The PDK used here is ASAP7 with modified .lib files: the timing, capacitance and power values were changed, while the .lef, .gds and wire RC files are unchanged. All results below are for the modified .lib, and differ from what the original PDK gives.

**src/rtl/writeback_arbiter.sv**
```systemverilog
// Register-file write-port master: merges WB-stage writes with buffered MDU results
// and keeps the busy scoreboard for outstanding MDU destinations.
module writeback_arbiter #(
  parameter int DEPTH        = 4,
  parameter int STARVE_LIMIT = 8
) (
  input  logic        clk,
  input  logic        reset,
  input  logic        wb_we,
  input  logic [4:0]  wb_rd,
  input  logic [31:0] wb_data,
  input  logic        md_valid,
  input  logic [4:0]  md_rd,
  input  logic [31:0] md_data,
  output logic        md_ready,
  input  logic        iss_valid,
  input  logic [4:0]  iss_rd,
  input  logic [4:0]  lk_rs,
  input  logic [4:0]  lk_rt,
  input  logic [4:0]  lk_rd,
  output logic        busy_rs,
  output logic        busy_rt,
  output logic        busy_rd,
  output logic        wb_stall,
  output logic        rf_we,
  output logic [4:0]  rf_waddr,
  output logic [31:0] rf_wdata
);

  localparam int AW = $clog2(DEPTH);
  localparam int CW = $clog2(STARVE_LIMIT + 1);

  logic [4:0]    rd_mem_q   [DEPTH];
  logic [4:0]    rd_mem_d   [DEPTH];
  logic [31:0]   data_mem_q [DEPTH];
  logic [31:0]   data_mem_d [DEPTH];
  logic [AW-1:0] wr_ptr_q, wr_ptr_d;
  logic [AW-1:0] rd_ptr_q, rd_ptr_d;
  logic [AW:0]   count_q, count_d;
  logic [CW-1:0] starve_q, starve_d;
  logic [31:0]   busy_q, busy_d;
  logic          wb_stall_q, wb_stall_d;

  logic head_vld, wb_act, commit, push, blocked;

  assign head_vld = (count_q != '0);
  assign wb_act   = wb_we && (wb_rd != 5'd0) && !wb_stall_q;
  assign commit   = !reset && head_vld && !wb_act;
  assign md_ready = reset || (count_q != (AW+1)'(DEPTH));
  // Results for r0 are acknowledged to the MDU but never stored.
  assign push     = md_valid && md_ready && (md_rd != 5'd0);
  assign blocked  = head_vld && wb_act;
  assign wb_stall = wb_stall_q;

  assign busy_rs = !reset && busy_q[lk_rs];
  assign busy_rt = !reset && busy_q[lk_rt];
  assign busy_rd = !reset && busy_q[lk_rd];

  always_comb begin
    rf_we    = 1'b0;
    rf_waddr = 5'd0;
    rf_wdata = 32'd0;
    if (!reset) begin
      if (wb_act) begin
        rf_we    = 1'b1;
        rf_waddr = wb_rd;
        rf_wdata = wb_data;
      end else if (head_vld) begin
        rf_we    = 1'b1;
        rf_waddr = rd_mem_q[rd_ptr_q];
        rf_wdata = data_mem_q[rd_ptr_q];
      end
    end
  end

  always_comb begin
    rd_mem_d   = rd_mem_q;
    data_mem_d = data_mem_q;
    wr_ptr_d   = wr_ptr_q;
    rd_ptr_d   = rd_ptr_q;
    count_d    = count_q;
    if (push) begin
      rd_mem_d[wr_ptr_q]   = md_rd;
      data_mem_d[wr_ptr_q] = md_data;
      wr_ptr_d             = wr_ptr_q + 1'b1;
    end
    if (commit) rd_ptr_d = rd_ptr_q + 1'b1;
    case ({push, commit})
      2'b10:   count_d = count_q + 1'b1;
      2'b01:   count_d = count_q - 1'b1;
      default: count_d = count_q;
    endcase
  end

  // Starvation: after STARVE_LIMIT blocked cycles the pipeline is frozen once so the head drains.
  always_comb begin
    starve_d   = blocked ? starve_q + 1'b1 : '0;
    wb_stall_d = blocked && (starve_q == CW'(STARVE_LIMIT - 1));
  end

  // Set is applied after clear so a same-cycle issue to the committing register wins.
  always_comb begin
    busy_d = busy_q;
    if (commit) busy_d[rd_mem_q[rd_ptr_q]] = 1'b0;
    if (iss_valid && (iss_rd != 5'd0)) busy_d[iss_rd] = 1'b1;
  end

  always_ff @(posedge clk) begin
    rd_mem_q   <= rd_mem_d;
    data_mem_q <= data_mem_d;
  end

  always_ff @(posedge clk) begin
    if (reset) begin
      wr_ptr_q   <= '0;
      rd_ptr_q   <= '0;
      count_q    <= '0;
      starve_q   <= '0;
      busy_q     <= '0;
      wb_stall_q <= 1'b0;
    end else begin
      wr_ptr_q   <= wr_ptr_d;
      rd_ptr_q   <= rd_ptr_d;
      count_q    <= count_d;
      starve_q   <= starve_d;
      busy_q     <= busy_d;
      wb_stall_q <= wb_stall_d;
    end
  end

endmodule

```
**config.mk**
```make
export PLATFORM = asap7
export DESIGN_NAME = writeback_arbiter
export DESIGN_NICKNAME = d
export VERILOG_FILES = /design/src/rtl/writeback_arbiter.sv
export SDC_FILE = /design/constraint.sdc
export NUM_CORES = 1
export LEC_CHECK = 0
export ABC_AREA = 1
export ABC_CLOCK_PERIOD_IN_PS = 290
export BUFFER_PORTS_ARGS = -buffer_cell BUFx2_ASAP7_75t_R
export CELL_PAD_IN_SITES_DETAIL_PLACEMENT = 0
export CELL_PAD_IN_SITES_GLOBAL_PLACEMENT = 1
export CORE_AREA = 2 2 18.7 23
export CORNER = TC
export DETAILED_ROUTE_END_ITERATION = 16
export DIE_AREA = 0 0 20.7 25
export HOLD_SLACK_MARGIN = 6.0
export PLACE_DENSITY = 0.78
export SYNTH_ARGS = -nofsm -noshare
export SYNTH_HDL_FRONTEND = slang
export SYNTH_SLANG_ARGS = --single-unit
export TC_NLDM_LIB_FILES = /design/modified/asap7sc7p5t_AO_RVT_TT_nldm_211120.lib /design/modified/asap7sc7p5t_INVBUF_RVT_TT_nldm_220122.lib /design/modified/asap7sc7p5t_OA_RVT_TT_nldm_211120.lib /design/modified/asap7sc7p5t_SIMPLE_RVT_TT_nldm_211120.lib /design/modified/asap7sc7p5t_SEQ_RVT_TT_nldm_220123.lib
```
**constraint.sdc**
```tcl
# times in ps, capacitances in fF
create_clock -name clk -period 290 [get_ports clk]
set_input_delay 14.5 -clock clk [delete_from_list [all_inputs] [get_ports clk]]
set_output_delay 14.5 -clock clk [all_outputs]
set_load 2 [all_outputs]
```
**asap7_excerpts/config.mk**
```make
# Some lines of asap7/config.mk
# The design's config.mk overrides what is set with ?=.
export DONT_USE_CELLS          = *x1p*_ASAP7* *xp*_ASAP7*
export DONT_USE_CELLS          += SDF* ICG*
export IO_PLACER_H             ?= M4
export IO_PLACER_V             ?= M5
export PLACE_DENSITY ?= 0.60
export MIN_ROUTING_LAYER       ?= M2
export MIN_CLK_ROUTING_LAYER   ?= M4
export MAX_ROUTING_LAYER       ?= M7
```
**asap7_excerpts/tech.lef**
```lef
# Some lines of asap7/lef/asap7_tech_1x_201209.lef
LAYER M1
  TYPE ROUTING ;
  DIRECTION VERTICAL ;
  PITCH 0.036 ;
  WIDTH 0.018 ;
END M1
LAYER M2
  TYPE ROUTING ;
  DIRECTION HORIZONTAL ;
  WIDTH 0.018 ;
  PITCH 0.045 0.036 ;
END M2
LAYER M3
  TYPE ROUTING ;
  DIRECTION VERTICAL ;
  PITCH 0.036 ;
  WIDTH 0.018 ;
END M3
LAYER M4
  TYPE ROUTING ;
  DIRECTION HORIZONTAL ;
  PITCH 0.048 ;
  WIDTH 0.024 ;
END M4
LAYER M5
  TYPE ROUTING ;
  DIRECTION VERTICAL ;
  PITCH 0.048 ;
  WIDTH 0.024 ;
END M5
LAYER M6
  TYPE ROUTING ;
  DIRECTION HORIZONTAL ;
  PITCH 0.064 ;
  WIDTH 0.032 ;
END M6
LAYER M7
  TYPE ROUTING ;
  DIRECTION VERTICAL ;
  PITCH 0.064 ;
  WIDTH 0.032 ;
  TYPE ROUTING ;
  DIRECTION VERTICAL ;
END M7
# Some lines of asap7/lef/asap7sc7p5t_28_R_1x_220121a.lef
SITE asap7sc7p5t
  CLASS CORE ;
  SIZE 0.054 BY 0.270 ;
END asap7sc7p5t
```
**asap7_excerpts/setRC.tcl**
```tcl
# Some lines of asap7/setRC.tcl
# kohm/um and fF/um, for estimates until the routed wires are extracted.
set_layer_rc -layer M2 -resistance 4.62311E-02 -capacitance 1.84542E-01
set_layer_rc -layer M3 -resistance 3.63251E-02 -capacitance 1.53955E-01
set_layer_rc -layer M4 -resistance 2.03083E-02 -capacitance 1.89434E-01
set_layer_rc -layer M5 -resistance 1.93005E-02 -capacitance 1.71593E-01
set_layer_rc -layer M6 -resistance 1.18619E-02 -capacitance 1.76146E-01
set_layer_rc -layer M7 -resistance 1.25311E-02 -capacitance 1.47030E-01
set_wire_rc -signal -resistance 3.23151E-02 -capacitance 1.73323E-01
set_wire_rc -clock -resistance 5.13971E-02 -capacitance 1.44549E-01
```
**asap7_excerpts/modified/cells.lib**
```liberty
/* modified .lib: these are not the original PDK's values */
/* An excerpt, not the whole library; the values are the modified ones that the flow read. Cells:
   for some kinds of gate, the type with the most instances after synthesis of the first run. It
   also covers part of the worst setup path after synthesis of the first run. Delay tables are given
   for some arcs of that path, cut to the rows and columns near its slews and loads. The other
   tables are samples, cut to their first index points. All files have the units and conditions of
   the first. Other cells, attributes and tables are omitted. */
/* /design/modified/asap7sc7p5t_AO_RVT_TT_nldm_211120.lib (modified) */
library (asap7sc7p5t_AO_RVT_TT_nldm_211120) {
  delay_model : table_lookup;
  capacitive_load_unit (1,ff);
  leakage_power_unit : "1pW";
  time_unit : "1ps";
  voltage_unit : "1V";
  nom_voltage : 0.7;
  lu_table_template (delay_template_7x7_x1) {
    variable_1 : input_net_transition;
    variable_2 : total_output_net_capacitance;
  }
  power_lut_template (power_template_7x7_x1) {
    variable_1 : input_transition_time;
    variable_2 : total_output_net_capacitance;
  }
  cell (AOI21x1_ASAP7_75t_R) {
    area : 0.11664;
    leakage_power () {
      value : 279.31;
    }
    pin (Y) {
      direction : output;
      function : "(!A1 * !B) + (!A2 * !B)";
      timing () {
        related_pin : "A2";
        timing_sense : negative_unate;
        timing_type : combinational;
        cell_rise (delay_template_7x7_x1) {
          index_1 ("10, 20");
          index_2 ("0.36, 0.72, 1.44, 2.88");
          values ( \
            "8.3681, 9.53225, 11.8807, 16.4793", \
            "10.2247, 11.5754, 14.0792, 18.7101" \
          );
        }
      }
      internal_power () {
        related_pin : "B";
        when : "(!A1 * !A2)";
        rise_power (power_template_7x7_x1) {
          index_1 ("5, 10, 20");
          index_2 ("0.36, 0.72, 1.44");
          values ( \
            "0.182633, 0.185475, 0.188942", \
            "0.178497, 0.182031, 0.185229", \
            "0.178308, 0.178264, 0.179374" \
          );
        }
      }
    }
    pin (A1) {
      direction : input;
      capacitance : 0.956767;
    }
    pin (A2) {
      direction : input;
      capacitance : 0.828429;
    }
    pin (B) {
      direction : input;
      capacitance : 0.975558;
    }
  }
}
/* /design/modified/asap7sc7p5t_INVBUF_RVT_TT_nldm_220122.lib (modified) */
library (asap7sc7p5t_INVBUF_RVT_TT_nldm_211120) {
  lu_table_template (delay_template_7x7_x1) {
    variable_1 : input_net_transition;
    variable_2 : total_output_net_capacitance;
  }
  cell (BUFx2_ASAP7_75t_R) {
    area : 0.0729;
    leakage_power () {
      value : 184.175;
    }
    pin (Y) {
      direction : output;
      function : "A";
    }
    pin (A) {
      direction : input;
      capacitance : 0.577021;
    }
  }
  cell (BUFx3_ASAP7_75t_R) {
    area : 0.08748;
    pin (Y) {
      direction : output;
      function : "A";
      timing () {
        related_pin : "A";
        timing_sense : positive_unate;
        timing_type : combinational;
        cell_fall (delay_template_7x7_x1) {
          index_1 ("10, 20, 40");
          index_2 ("2.88, 5.76, 11.52, 23.04");
          values ( \
            "17.2758, 20.4318, 26.0368, 36.7026", \
            "20.3586, 23.4972, 28.9599, 39.6159", \
            "25.6684, 28.911, 34.5369, 45.0924" \
          );
        }
      }
    }
    pin (A) {
      direction : input;
      capacitance : 0.679957;
    }
  }
  cell (INVx1_ASAP7_75t_R) {
    area : 0.04374;
    leakage_power () {
      value : 121.246;
    }
    pin (Y) {
      direction : output;
      function : "!A";
    }
    pin (A) {
      direction : input;
      capacitance : 0.570334;
    }
  }
  cell (INVx3_ASAP7_75t_R) {
    area : 0.0729;
    pin (Y) {
      direction : output;
      function : "!A";
      timing () {
        related_pin : "A";
        timing_sense : negative_unate;
        timing_type : combinational;
        cell_fall (delay_template_7x7_x1) {
          index_1 ("10, 20, 40");
          index_2 ("2.88, 5.76");
          values ( \
            "7.59452, 10.4501", \
            "9.9989, 13.623", \
            "13.2151, 18.191" \
          );
        }
      }
    }
    pin (A) {
      direction : input;
      capacitance : 1.62551;
    }
  }
}
/* /design/modified/asap7sc7p5t_OA_RVT_TT_nldm_211120.lib (modified) */
library (asap7sc7p5t_OA_RVT_TT_nldm_211120) {
  lu_table_template (delay_template_7x7_x1) {
    variable_1 : input_net_transition;
    variable_2 : total_output_net_capacitance;
  }
  cell (OA21x2_ASAP7_75t_R) {
    area : 0.10206;
    leakage_power () {
      value : 225.834;
    }
    pin (Y) {
      direction : output;
      function : "(A1 * B) + (A2 * B)";
      timing () {
        related_pin : "A1";
        timing_sense : positive_unate;
        timing_type : combinational;
        cell_rise (delay_template_7x7_x1) {
          index_1 ("5, 10, 20");
          index_2 ("1.44, 2.88");
          values ( \
            "24.1901, 28.4196", \
            "25.9343, 30.1609", \
            "29.7307, 33.8931" \
          );
        }
      }
    }
    pin (A1) {
      direction : input;
      capacitance : 0.549137;
    }
    pin (A2) {
      direction : input;
      capacitance : 0.579042;
    }
    pin (B) {
      direction : input;
      capacitance : 0.566927;
    }
  }
}
/* /design/modified/asap7sc7p5t_SIMPLE_RVT_TT_nldm_211120.lib (modified) */
library (asap7sc7p5t_SIMPLE_RVT_TT_nldm_211120) {
  lu_table_template (delay_template_7x7_x1) {
    variable_1 : input_net_transition;
    variable_2 : total_output_net_capacitance;
  }
  power_lut_template (power_template_7x7_x1) {
    variable_1 : input_transition_time;
    variable_2 : total_output_net_capacitance;
  }
  cell (AND3x1_ASAP7_75t_R) {
    area : 0.08748;
    leakage_power () {
      value : 158.193;
    }
    pin (Y) {
      direction : output;
      function : "(A * B * C)";
      timing () {
        related_pin : "A";
        timing_sense : positive_unate;
        timing_type : combinational;
        cell_rise (delay_template_7x7_x1) {
          index_1 ("5, 10");
          index_2 ("0.72, 1.44");
          values ( \
            "18.3987, 21.5759", \
            "19.4872, 22.7041" \
          );
        }
      }
    }
    pin (A) {
      direction : input;
      capacitance : 0.619243;
    }
    pin (B) {
      direction : input;
      capacitance : 0.580666;
    }
    pin (C) {
      direction : input;
      capacitance : 0.579904;
    }
  }
  cell (NAND2x1_ASAP7_75t_R) {
    area : 0.08748;
    leakage_power () {
      value : 161.487;
    }
    pin (Y) {
      direction : output;
      function : "(!A) + (!B)";
    }
    pin (A) {
      direction : input;
      capacitance : 0.92087;
    }
    pin (B) {
      direction : input;
      capacitance : 0.921008;
    }
  }
  cell (NAND2x2_ASAP7_75t_R) {
    area : 0.1458;
    pin (Y) {
      direction : output;
      function : "(!A) + (!B)";
      timing () {
        related_pin : "A";
        timing_sense : negative_unate;
        timing_type : combinational;
        cell_rise (delay_template_7x7_x1) {
          index_1 ("20, 40, 80, 160");
          index_2 ("1.44, 2.88, 5.76, 11.52");
          values ( \
            "15.0203, 17.9424, 23.5545, 34.6056", \
            "20.3428, 24.2721, 30.8027, 41.97", \
            "27.7469, 33.294, 42.0924, 55.9846", \
            "38.6134, 46.0121, 57.9783, 77.309" \
          );
        }
      }
    }
    pin (A) {
      direction : input;
      capacitance : 1.78751;
    }
    pin (B) {
      direction : input;
      capacitance : 1.89675;
    }
  }
  cell (NOR2x1_ASAP7_75t_R) {
    area : 0.08748;
    leakage_power () {
      value : 141.969;
    }
    pin (Y) {
      direction : output;
      function : "(!A * !B)";
      timing () {
        related_pin : "A";
        timing_sense : negative_unate;
        timing_type : combinational;
        cell_rise (delay_template_7x7_x1) {
          index_1 ("5, 10, 20");
          index_2 ("0.72, 1.44, 2.88");
          values ( \
            "7.78677, 10.1407, 14.778", \
            "9.04829, 11.4208, 16.0822", \
            "11.0512, 13.6912, 18.3776" \
          );
        }
      }
      internal_power () {
        related_pin : "B";
        rise_power (power_template_7x7_x1) {
          index_1 ("5, 10");
          index_2 ("0.72, 1.44, 2.88");
          values ( \
            "0.164218, 0.167437, 0.169749", \
            "0.159012, 0.163964, 0.165338" \
          );
        }
      }
    }
    pin (A) {
      direction : input;
      capacitance : 1.00136;
    }
    pin (B) {
      direction : input;
      capacitance : 1.01718;
    }
  }
  cell (OR3x1_ASAP7_75t_R) {
    area : 0.08748;
    leakage_power () {
      value : 160.034;
    }
    pin (Y) {
      direction : output;
      function : "(A) + (B) + (C)";
      timing () {
        related_pin : "A";
        timing_sense : positive_unate;
        timing_type : combinational;
        cell_fall (delay_template_7x7_x1) {
          index_1 ("20, 40");
          index_2 ("1.44, 2.88");
          values ( \
            "30.9159, 36.4157", \
            "36.0805, 41.6397" \
          );
        }
      }
    }
    pin (A) {
      direction : input;
      capacitance : 0.550103;
    }
    pin (B) {
      direction : input;
      capacitance : 0.514348;
    }
    pin (C) {
      direction : input;
      capacitance : 0.514614;
    }
  }
  cell (XNOR2x2_ASAP7_75t_R) {
    area : 0.16038;
    leakage_power () {
      value : 345.344;
    }
    pin (Y) {
      direction : output;
      function : "(A * B) + (!A * !B)";
      timing () {
        related_pin : "A";
        timing_sense : positive_unate;
        timing_type : combinational;
        when : "B";
        cell_rise (delay_template_7x7_x1) {
          index_1 ("5, 10, 20");
          index_2 ("1.44, 2.88, 5.76");
          values ( \
            "16.9815, 19.8474, 24.769", \
            "17.8769, 20.7424, 25.665", \
            "19.6202, 22.4762, 27.3805" \
          );
        }
      }
    }
    pin (A) {
      direction : input;
      capacitance : 0.729491;
    }
    pin (B) {
      direction : input;
      capacitance : 0.705261;
    }
  }
}
/* /design/modified/asap7sc7p5t_SEQ_RVT_TT_nldm_220123.lib (modified) */
library (asap7sc7p5t_SEQ_RVT_TT_nldm_220123) {
  lu_table_template (delay_template_7x7) {
    variable_1 : input_net_transition;
    variable_2 : total_output_net_capacitance;
  }
  power_lut_template (passive_power_template_7x1) {
    variable_1 : input_transition_time;
  }
  cell (DFFHQNx1_ASAP7_75t_R) {
    area : 0.2916;
    leakage_power () {
      value : 271.09;
    }
    pin (QN) {
      direction : output;
      function : "IQN";
      timing () {
        related_pin : "CLK";
        timing_sense : non_unate;
        timing_type : rising_edge;
        cell_fall (delay_template_7x7) {
          index_1 ("5, 10");
          index_2 ("2.88, 5.76");
          values ( \
            "78.3967, 94.9237", \
            "80.7085, 97.236" \
          );
        }
      }
    }
    pin (CLK) {
      direction : input;
      capacitance : 0.427262;
      internal_power () {
        when : "(!D * !QN)";
        fall_power (passive_power_template_7x1) {
          index_1 ("5, 10");
          values ( \
            "0.533668, 0.530477" \
          );
        }
      }
    }
    pin (D) {
      direction : input;
      capacitance : 0.50294;
    }
    ff (IQN,IQNN) {
      clocked_on : "CLK";
      next_state : "!D";
    }
  }
}
```
The following results are with the modified .lib, not the original.
==> Use of the excerpt's cells after synthesis of the first run <==
{ "synth_cell_usage": {"columns": ["cell", "n", "area_um2"], "rows": [
  ["AOI21x1", 309, 36.042],
  ["DFFHQNx1", 192, 55.987],
  ["NOR2x1", 187, 16.359],
  ["NAND2x1", 114, 9.973],
  ["INVx1", 98, 4.287],
  ["BUFx2", 80, 5.832],
  ["OA21x2", 38, 3.878],
  ["OR3x1", 36, 3.149],
  ["BUFx3", 14, 1.225],
  ["AND3x1", 10, 0.875],
  ["NAND2x2", 3, 0.437],
  ["INVx3", 2, 0.146],
  ["XNOR2x2", 1, 0.160],
  ["other types (18)", 175, 22.468],
  ["all cells", 1259, 160.817]
]} }

==> Slew, load and delay along the worst setup path after synthesis of the first run <==
OpenSTA, ideal clock, no wires.
{ "synth_path_start": {"path_kind": "reg2reg", "launch_clock_arrival_ps": 0.0} }
{ "synth_path_arcs": {"columns": ["cell", "arc", "edges", "input_transition_ps", "fanout", "output_load_fF", "arc_delay_ps", "t_out_ps"], "rows": [
  ["DFFHQNx1", "CLK to QN", "rise to fall", 0.0, 3, 3.45, 79.4, 79.4],
  ["NAND2x2", "A to Y", "fall to rise", 51.3, 3, 3.58, 28.6, 107.9],
  ["INVx3", "A to Y", "rise to fall", 30.7, 6, 5.26, 15.3, 123.2],
  ["AOI21x1", "A2 to Y", "fall to rise", 17.2, 2, 2.55, 17.0, 140.3],
  ["NAND2x2", "A to Y", "rise to fall", 24.4, 9, 6.72, 19.0, 159.3],
  ["OR3x1", "A to Y", "fall to fall", 26.8, 2, 1.88, 34.3, 193.6],
  ["BUFx6f", "A to Y", "fall to fall", 18.6, 10, 10.80, 22.1, 215.7],
  ["BUFx3", "A to Y", "fall to fall", 14.3, 10, 8.28, 24.2, 239.8],
  ["AOI21x1", "A2 to Y", "fall to rise", 19.3, 1, 0.50, 10.6, 250.5]
]} }
{ "synth_path_end": {"arrival_ps": 250.5, "required_ps": 262.8, "setup_slack_ps": 12.3} }

The following results are with the modified .lib, not the original.
==> reports/metrics.yaml, run 1 <==
setup_path:
  worstSetupPathType: "register to output pin"
  crit_end: "rf_wdata[5]"
  rr_startpoint: "rd_ptr_q[0]$_SDFFE_PP0P_"
  crit_required_ps: 276
  regToRegSetupSlack_ps: -26
  worstSetupStartpointType: "register"
  worstPathCellList: "BUFx6f > INVx3 > BUFx16f > NAND2x1 > AO32x1 > NAND2x1 > AOI21x1 > BUFx3"
  r2r_end: "busy_q[16]$_SDFF_PP0_"
  crit_arrival_ps: 313
  critPathTopFamily: "flip-flops"
  crit_fanout: 11
  crit_top_cell: "NAND2x1"
  crit_path_top_delay_cell: "DFFHQNx3"
  crit_buf_inv: 4
  crit_start: "rd_ptr_q[0]$_SDFFE_PP0P_"
  worst_path_largest_cell_delay_ps: 92
  cp.depth: 8
  reg2regPathDepth: 13
  worstSetupEndpointType: "output pin"
synth:
  synth_comb_area_leader: "compound AO/OA/AOI/OAI gates"
  async_flop_share_pct: 0
  syn_nets: 1358
  ys_seq_area_share_pct: 34.8
  synth_area_um2: 161
  synthSimpleGateAreaFrac_pct: 21.5
  synth_cell_type_count: 31
  syn_inst: 1259
  yosysWarnings: 1
  yosys_most_used_dff: "DFFHQNx1"
  synth_fa_ha_area_share_pct: 0
  syn_area_per_cell_um2: 0.128
  synth_compound_area_share_pct: 34.3
  ys_ff_latch: 192
  synthXorXnorAreaFrac_pct: 0.0997
detailed_routing:
  wl_m2_um: 1450
  dr_total_vias: 12817
  wl_um: 4170
  m4_wirelength_um: 341
  dr_wl_m3_um: 2240
  drc: 0
  ant_nets: 0
  first_pass_iters: 4
  via_per_inst: 6.98
  routedWlPerCell_um: 2.27
  first_iter_violations: 153
cts:
  insertion_delay_ps: 75
  path_clk_slew_ps: 14
  cts_buffers: 17
  cts_max_path_buffers: 2
  cts_num_sinks: 192
  tritoncts: "built"
  h-tree-depth: 4
  root_buffer: "BUFx4"
timing:
  hold_viol: 0
  period_needed_ps: 327
  setup_slack_ps: -37.2
  period_share_pct: 113
  setup_viol: 90
  holdWs_ps: 9.83
  skew_ps: 5.83
  fmax_ghz: 3.06
  grt_setup_unrepaired: "yes"
  slew_viol_final: 0
  relSlewSlack_pct: 51.3
  worstMarginPinSlew_ps: 156
power:
  total_power_mw: 2.33
  leakagePower_nw: 312
  p_per_area_nw_per_um2: 11100
  ir_worst_vdd_mv: 4.14
min_path:
  hold_class: "primary input to register"
floorplanning:
  die_y_um: 25
  core_um2: 346
  start_util_pct: 46.5
  die_x_um: 20.7
  die_area_um2: 518
  fp-row-count: 77
  io_pins: 142
cells_and_area:
  final_net_count: 1768
  fill_cells: 1797
  layout-area-overhead-vs-synth_pct: 30.2
  fin_util_pct: 60.5
  n_antenna_cell: 0
  post_route_cells_drive_above_1_share_pct: 37.5
global_routing:
  gr-usage-all-layers_pct: 9.19
  grt-ovfl-total: 0
  first_global_vias: 11719
  grt_max_degree: 49
  grt_first_pass_wirelength_um: 6100
run_status:
  violations: "negative setup slack"
  status: "complete, but fails checks"
placement:
  dp_slack_ps: 8.48
  dp_hpwl_um: 2660
  routabilityCongestion: 0.563
  portBuffers: 141
job:
  maxCapViolCount: 0
-- flip-flops by register name (all words and copies together), names as in the netlist --
signal      count
busy_q         32
starve_q        4
wr_ptr_q        2
wb_stall        1
count_q         3
rd_ptr_q        2
data_mem_q    128
rd_mem_q       20
-- worst min path at each step --
stage	cells past startpoint	from	slack, ps	end
3_5_place_dp	3	md_data[13]	35	data_mem_q[45]$_DFFE_PP_
5_1_grt	5	iss_rd[0]	6	busy_q[8]$_SDFF_PP0_
3_3_place_gp	3	md_data[4]	34	data_mem_q[36]$_DFFE_PP_
2_1_floorplan	2	md_data[0]	13	data_mem_q[0]$_DFFE_PP_
6_report	6	iss_rd[3]	10	busy_q[3]$_SDFF_PP0_
4_1_cts	5	iss_rd[0]	6	busy_q[4]$_SDFF_PP0_
-- layout by cell type (no fill, tap or decap), drive strengths merged --
cell type and count:
NAND2 117, OA21 38, AND3 10, NOR2 192, OR4 6, DFFHQN 192, AOI211 4, AO21 5
AO32 46, OR2 3, AOI22 21, AOI21 309, OAI21 36, AND2 7, XNOR2 1, AOI221 7
BUF 531, OR5 4, OR3 37, INV 110, NAND3 1, NOR3 5
-- tightest hold or removal path, cell delays in order --
cell and delay (ps):
BUFx2 11, BUFx2 14, BUFx2 17, OR3x1 20
OR4x1 17, AOI21x1 7
-- routing by layer --
layer | vias up | share of wire (%) | track usage [%]
M1 | 5064 | - | -
M2 | 6995 | 35 | 18.7
M3 | 657 | 54 | 20.6
M4 | 101 | 8.2 | 2.39
M5 | 0 | 3.1 | 2.63
M6 | 0 | 0 | 0
M7 | - | 0 | 0
-- layout make-up --
class / count / area [um2] / area share, %
clock inverter: 6 / 0.365 / 0.174
multi-input combinational: 849 / 91.3 / 43.6
timing repair inverter: 1 / 0.0729 / 0.0348
tap: 154 / 4.49 / 2.15
sequential: 192 / 56.0 / 26.8
inverter: 103 / 4.72 / 2.26
timing repair buffer: 505 / 47.0 / 22.5
clock buffer: 26 / 5.29 / 2.53
-- where the power goes --
group | internal, mW | switching, mW | leakage (nW)
sequential | 1.04 | 0.150 | 51.2
combinational | 0.251 | 0.365 | 250
clock | 0.253 | 0.276 | 11.5
-- Yosys cell counts, types with 16 or more instances --
cell      number  area share (%)
AO32x1        46             3.3
DFFHQNx1     192              35
BUFx6f        16             1.5
NAND2x1      114             6.2
INVx1         98             2.7
OAI21x1       36             2.6
OR3x1         36             2.0
AOI22x1       21             1.9
AOI21x1      309              22
NOR2x1       187              10
OA21x2        38             2.4
BUFx2         80             3.6
-- through the flow --
| step | instance area (um2) | setup TNS, ps | instances |
|---|---|---|---|
| after global routing | 209 | -2587 | 1836 |
| after global placement | 170 | 0 | 1482 |
| after detailed placement | 170 | 0 | 1482 |
| after CTS | 200 | -1346 | 1796 |
| final | 209 | -1687 | 1836 |
| after floorplan | 161 | 0 | 1259 |
-- kinds of logic (layout without fill, tap and decap cells) --
kind of cell / after synthesis / count (layout)
xor+xnor: 1 / 1
flops: 192 / 192
simple gates: 382 / 382
compound gates: 466 / 466
buf+inv: 218 / 641
-- what timing repair did --
action,4_1_cts,5_1_grt
hold buffers,222,0
pin swaps,38,34
endpoints found under the setup margin,41,107
hold endpoints to repair,183,0
cloned,10,19
setup buffers,52,40
resized for setup,70,100
(Power assumes the default switching activity.)
==> run 2, diff against run 1 <==
--- a/config.mk
+++ b/config.mk
@@ -10,12 +10,12 @@
 export BUFFER_PORTS_ARGS = -buffer_cell BUFx2_ASAP7_75t_R
 export CELL_PAD_IN_SITES_DETAIL_PLACEMENT = 0
 export CELL_PAD_IN_SITES_GLOBAL_PLACEMENT = 1
-export CORE_AREA = 2 2 18.7 23
+export CORE_AREA = 2 2 22.9 28.2
 export CORNER = TC
 export DETAILED_ROUTE_END_ITERATION = 16
-export DIE_AREA = 0 0 20.7 25
+export DIE_AREA = 0 0 24.9 30.2
 export HOLD_SLACK_MARGIN = 6.0
-export PLACE_DENSITY = 0.78
+export PLACE_DENSITY = 0.54
 export SYNTH_ARGS = -nofsm -noshare
 export SYNTH_HDL_FRONTEND = slang
 export SYNTH_SLANG_ARGS = --single-unit
The following results are with the modified .lib, not the original.
==> run 2 against run 1 <==
Net effect: the flow still finishes with violations (negative setup slack); clock power rose by 33%; clock-buffer cell count is 6 lower; sequential power is essentially flat; setup slack improved by 0.068 ps; global-route usage fell by 2.3 points; critical path type unchanged; largest cell class unchanged.
==> reports/metrics.yaml, run 2 (synthesis results as in run 1) <==
min_path:
  worstHoldEndpoint: "rd_mem_q[2]$_DFFE_PP_"
  hold_class: "primary input to register"
  hold_path.startpoint: "md_rd[2]"
  min_path_cells: 6
cells_and_area:
  final_cell_mix: "AOI21x1 (309), BUFx2 (280), DFFHQNx1 (191)"
  reg_top3: "data_mem_q x128, busy_q x32, rd_mem_q x20"
  regMostFlops: "data_mem_q"
  design_area_um2: 207
  final_net_count: 1721
  largest_reg_flops: 128
  fin_util_pct: 38.4
  n_antenna_cell: 0
  final_common_cell: "AOI21x1"
  post_route_cells_drive_above_1_share_pct: 34.9
  layout-area-overhead-vs-synth_pct: 29.0
setup_path:
  crit_path_top_delay_cell: "DFFHQNx3"
  worst_path_largest_cell_delay_ps: 104
  crit_top_cell: "AO32x1"
  worstPathCellList: "INVx4 > BUFx6f > BUFx12f > NAND2x1 > AO32x1 > AO32x1 > BUFx3"
  regToRegSetupSlack_ps: -11
  crit_fanout: 6
  crit_arrival_ps: 313
  reg2regPathDepth: 11
  crit_start: "rd_ptr_q[0]$_SDFFE_PP0P_"
  r2r_end: "busy_q[0]$_SDFF_PP0_"
  rr_startpoint: "rd_ptr_q[0]$_SDFFE_PP0P_"
  crit_required_ps: 276
  worstSetupStartpointType: "register"
  worstSetupPathType: "register to output pin"
  worstSetupEndpointType: "output pin"
power:
  power_switching_mw: 0.873
  ir_worst_vdd_mv: 5.80
  p_sw_share_pct: 34.9
  p_int_mw: 1.63
  pwr-share-comb_pct: 24.4
  total_power_mw: 2.50
  pwr-share-seq_pct: 47.6
  leakagePower_nw: 304
  p_per_area_nw_per_um2: 12000
  pwr-share-clk_pct: 28.0
cts:
  insertion_delay_ps: 67
  h-tree-depth: 4
  tritoncts: "built"
  cts_num_sinks: 192
  cts_max_path_buffers: 2
  cts_buffers: 17
  path_clk_slew_ps: 13
  root_buffer: "BUFx8"
placement:
  place_area_um2: 174
  routabilityCongestion: 0.532
  portBuffers: 141
  dp_hpwl_um: 3060
global_routing:
  grt-ovfl-total: 0
  gr-usage-all-layers_pct: 6.88
  grt_first_pass_wirelength_um: 6500
  first_global_vias: 11490
  grt_max_degree: 42
timing:
  setup_tns_ps: -1257
  period_share_pct: 113
  fmax_ghz: 3.06
  period_needed_ps: 327
  skew_ps: 5.34
  setup_viol: 60
  setup_slack_ps: -37.1
  relSlewSlack_pct: 51.6
  grt_setup_unrepaired: "yes"
  hold_viol: 0
  worstMarginPinSlew_ps: 155
  slew_viol_final: 0
detailed_routing:
  via_per_inst: 6.70
  ant_nets: 0
  first_pass_iters: 4
  dr_total_vias: 12240
  drc: 0
  first_iter_violations: 182
  wl_um: 4390
  routedWlPerCell_um: 2.40
floorplanning:
  io_pins: 142
  die_y_um: 30.2
  core_um2: 540
  start_util_pct: 29.8
  die_area_um2: 752
  fp-row-count: 96
  die_x_um: 24.9
run_status:
  status: "complete, but fails checks"
  violations: "negative setup slack"
job:
  maxCapViolCount: 0
==> run 2: power by group through the flow <==
stage,clock network [mW],registers [mW],logic [mW]
after floorplan,0,1.19,0.397
after global placement,0,1.21,0.507
after detailed placement,0,1.21,0.509
after CTS,0.712,1.19,0.581
after global routing,0.737,1.20,0.650
final,0.701,1.19,0.609
==> run 2: area by class of cell <==
class	count	area [um2]
well taps	192	5.60
clock buffers	20	6.33
inverters	103	4.72
repair buffers	459	42.3
flip-flops and latches	192	56.0
multi-input cells	849	90.3
fillers	2689	333
clock inverters	12	2.22
==> run 2: through the flow <==
stage          hold WS (ps)  setup slack (ps)  std cells
2_1_floorplan          13.3              12.3       1259
3_3_place_gp           34.8              13.2       1541
3_5_place_dp           34.6              12.3       1541
4_1_cts                6.24             -39.0       1800
5_1_grt                7.39             -49.0       1827
6_report               8.61             -37.1       1827
==> run 2: how the worst max path moves through the flow <==
stage | end | slack (ps) | depth (start not counted)
6_report | rf_wdata[27] | -37 | 7
3_3_place_gp | busy_q[17]$_SDFF_PP0_ | 13 | 9
2_1_floorplan | data_mem_q[56]$_DFFE_PP_ | 12 | 8
4_1_cts | rf_wdata[27] | -39 | 7
5_1_grt | rf_wdata[27] | -49 | 7
3_5_place_dp | busy_q[23]$_SDFF_PP0_ | 12 | 9
==> run 2: repair_timing <==
item	4_1_cts	5_1_grt
setup buffers	41	24
pin swaps	18	35
gates cloned	6	9
hold endpoints to repair	182	0
hold buffers	181	0
gates resized for setup	66	60
setup endpoints to repair	40	95
==> run 2: worst max-delay path: cells and delay by family, from the launching register on <==
family / cells / cell delay [ps]
AOI/OAI and AO/OA: 2 / 52
buffers and inverters: 4 / 77
DFF: 1 / 104
and+or+nand+nor: 1 / 8
==> run 2: per-layer routing <==
layer,up-vias,GRT usage (%),routed length [um]
M1,4970,-,-
M2,6736,15.1,1740
M3,450,14.7,2250
M4,84,1.82,285
M5,0,1.67,119
M6,0,0,0
M7,-,0,0
==> run 3, diff against run 2 <==
--- a/config.mk
+++ b/config.mk
@@ -15,7 +15,7 @@
 export DETAILED_ROUTE_END_ITERATION = 16
 export DIE_AREA = 0 0 24.9 30.2
 export HOLD_SLACK_MARGIN = 6.0
-export PLACE_DENSITY = 0.54
+export PLACE_DENSITY = 0.69
 export SYNTH_ARGS = -nofsm -noshare
 export SYNTH_HDL_FRONTEND = slang
 export SYNTH_SLANG_ARGS = --single-unit
The following results are with the modified .lib, not the original.
==> run 3 against run 2 <==
Net effect: the run ends with negative hold slack, negative setup slack unresolved; final area up 3.4%; sequential cell count stayed put; sequential share of layout area decreased by 0.89 points; cell count up 2.7%; clock power decreased by 3.4%; worst hold slack got worse by 13 ps; non-clock buffer count grew 50; clock-buffer cell count shrank 1; utilization grew 1.3 points; total power rose by 0.14%; critical endpoint is now rf_wdata[4].
==> reports/metrics.yaml, run 3 (synthesis results as in run 1) <==
timing:
  setup_slack_ps: -43.2
  slew_viol_final: 0
  period_share_pct: 115
  skew_ps: 22.5
  period_needed_ps: 333
  setup_tns_ps: -1585
  worstMarginPinSlew_ps: 145
  grt_setup_unrepaired: "yes"
  fmax_ghz: 3.00
  holdWs_ps: -3.90
  hold_viol: 7
  setup_viol: 63
  relSlewSlack_pct: 54.8
power:
  ir_worst_vdd_mv: 6.21
  leakagePower_nw: 321
  p_per_area_nw_per_um2: 11700
global_routing:
  first_global_vias: 11799
  grt-ovfl-total: 0
  grt_first_pass_wirelength_um: 6290
  gr-usage-all-layers_pct: 6.53
  grt_max_degree: 57
min_path:
  hold_class: "primary input to register"
placement:
  dp_hpwl_um: 2830
  dp_slack_ps: 8.66
  place_area_um2: 171
  portBuffers: 141
  routabilityCongestion: 0.543
setup_path:
  worstSetupStartpointType: "register"
  worstSetupEndpointType: "output pin"
  crit_required_ps: 276
  regToRegSetupSlack_ps: -12
  worstSetupPathType: "register to output pin"
  crit_arrival_ps: 319
  crit_fanout: 35
floorplanning:
  core_um2: 540
  die_x_um: 24.9
  start_util_pct: 29.8
  fp-row-count: 96
  die_area_um2: 752
  io_pins: 142
  die_y_um: 30.2
cells_and_area:
  fill_cells: 2610
  post_route_cells_drive_above_1_share_pct: 38.6
  largest_reg_flops: 128
  design_area_um2: 215
  final_net_count: 1771
  reg_top3: "data_mem_q x128, busy_q x32, rd_mem_q x20"
  fin_util_pct: 39.7
  n_antenna_cell: 0
  layout-area-overhead-vs-synth_pct: 33.4
  final_cell_mix: "BUFx2 (310), AOI21x1 (309), DFFHQNx1 (190)"
  regArea_um2: 56.0
  final_common_cell: "BUFx2"
  regMostFlops: "data_mem_q"
  multiInputGateArea_um2: 92.0
cts:
  insertion_delay_ps: 81
  cts_max_path_buffers: 2
  root_buffer: "BUFx8"
  h-tree-depth: 4
  cts_num_sinks: 192
  path_clk_slew_ps: 14
  cts_buffers: 17
  tritoncts: "built"
run_status:
  status: "complete, but fails checks"
  violations: "negative hold slack, negative setup slack"
job:
  maxCapViolCount: 0
detailed_routing:
  first_iter_violations: 169
  ant_nets: 0
  routedWlPerCell_um: 2.39
  wl_um: 4490
  wl_m2_um: 1630
  dr_total_vias: 12997
  drc: 0
  first_pass_iters: 4
  dr_wl_m3_um: 2300
  m4_wirelength_um: 423
  via_per_inst: 6.92
[run 3: metrics by stage]
stage	power, mW	std cells
after floorplan	1.59	1259
after global placement	1.70	1517
after detailed placement	1.71	1517
after CTS	2.47	1824
after global routing	2.58	1877
final	2.50	1877
[run 3: report_power, final]
| group | total [mW] | switching (mW) | internal, mW |
|---|---|---|---|
| combinational | 0.635 | 0.374 | 0.260 |
| clock | 0.677 | 0.359 | 0.318 |
| sequential | 1.19 | 0.152 | 1.04 |
| total | 2.50 | 0.884 | 1.62 |
[run 3: final timing paths]
check	startpoint	to	cells after the start
setup / recovery	rd_ptr_q[1]$_SDFFE_PP0P_	rf_wdata[4]	7
hold / removal	iss_rd[4]	busy_q[31]$_SDFF_PP0_	5
setup reg to reg	rd_ptr_q[0]$_SDFFE_PP0P_	busy_q[1]$_SDFF_PP0_	12
hold reg to reg	rd_mem_q[12]$_DFFE_PP_	rd_mem_q[12]$_DFFE_PP_	1
[run 3: timing repair]
| action | CTS | global route |
|---|---|---|
| hold buffers | 232 | 1 |
| gates resized for setup | 50 | 117 |
| setup endpoints to repair | 41 | 103 |
| hold endpoints to repair | 180 | 1 |
| gates cloned | 8 | 17 |
| setup buffers | 35 | 67 |
| pin swaps | 22 | 34 |
[run 3: routing by layer]
| layer | vias to the layer above | track usage [%] | part of all wire (%) |
|---|---|---|---|
| M7 | - | 0 | 0 |
| M6 | 0 | 0 | 0 |
| M5 | 0 | 1.65 | 2.8 |
| M4 | 86 | 2.20 | 9.4 |
| M3 | 669 | 13.6 | 51 |
| M2 | 7172 | 14.2 | 36 |
| M1 | 5070 | - | - |
[run 3: layout make-up]
| type | count | share of cell area, % |
|---|---|---|
| flip-flops and latches | 192 | 26.1 |
| inverters | 103 | 2.22 |
| clock buffers | 19 | 2.75 |
| multi-input cells | 849 | 42.9 |
| clock inverters | 13 | 1.09 |
| repair buffers | 509 | 22.3 |
| well taps | 192 | 2.61 |
[run 3: worst max-delay path: stages (launching register included)]
cell	delay [ps]
DFFHQNx1	65
BUFx3	22
INVx3	10
BUFx6f	22
OA21x2	41
OAI21x1	12
AO32x1	25
BUFx3	17
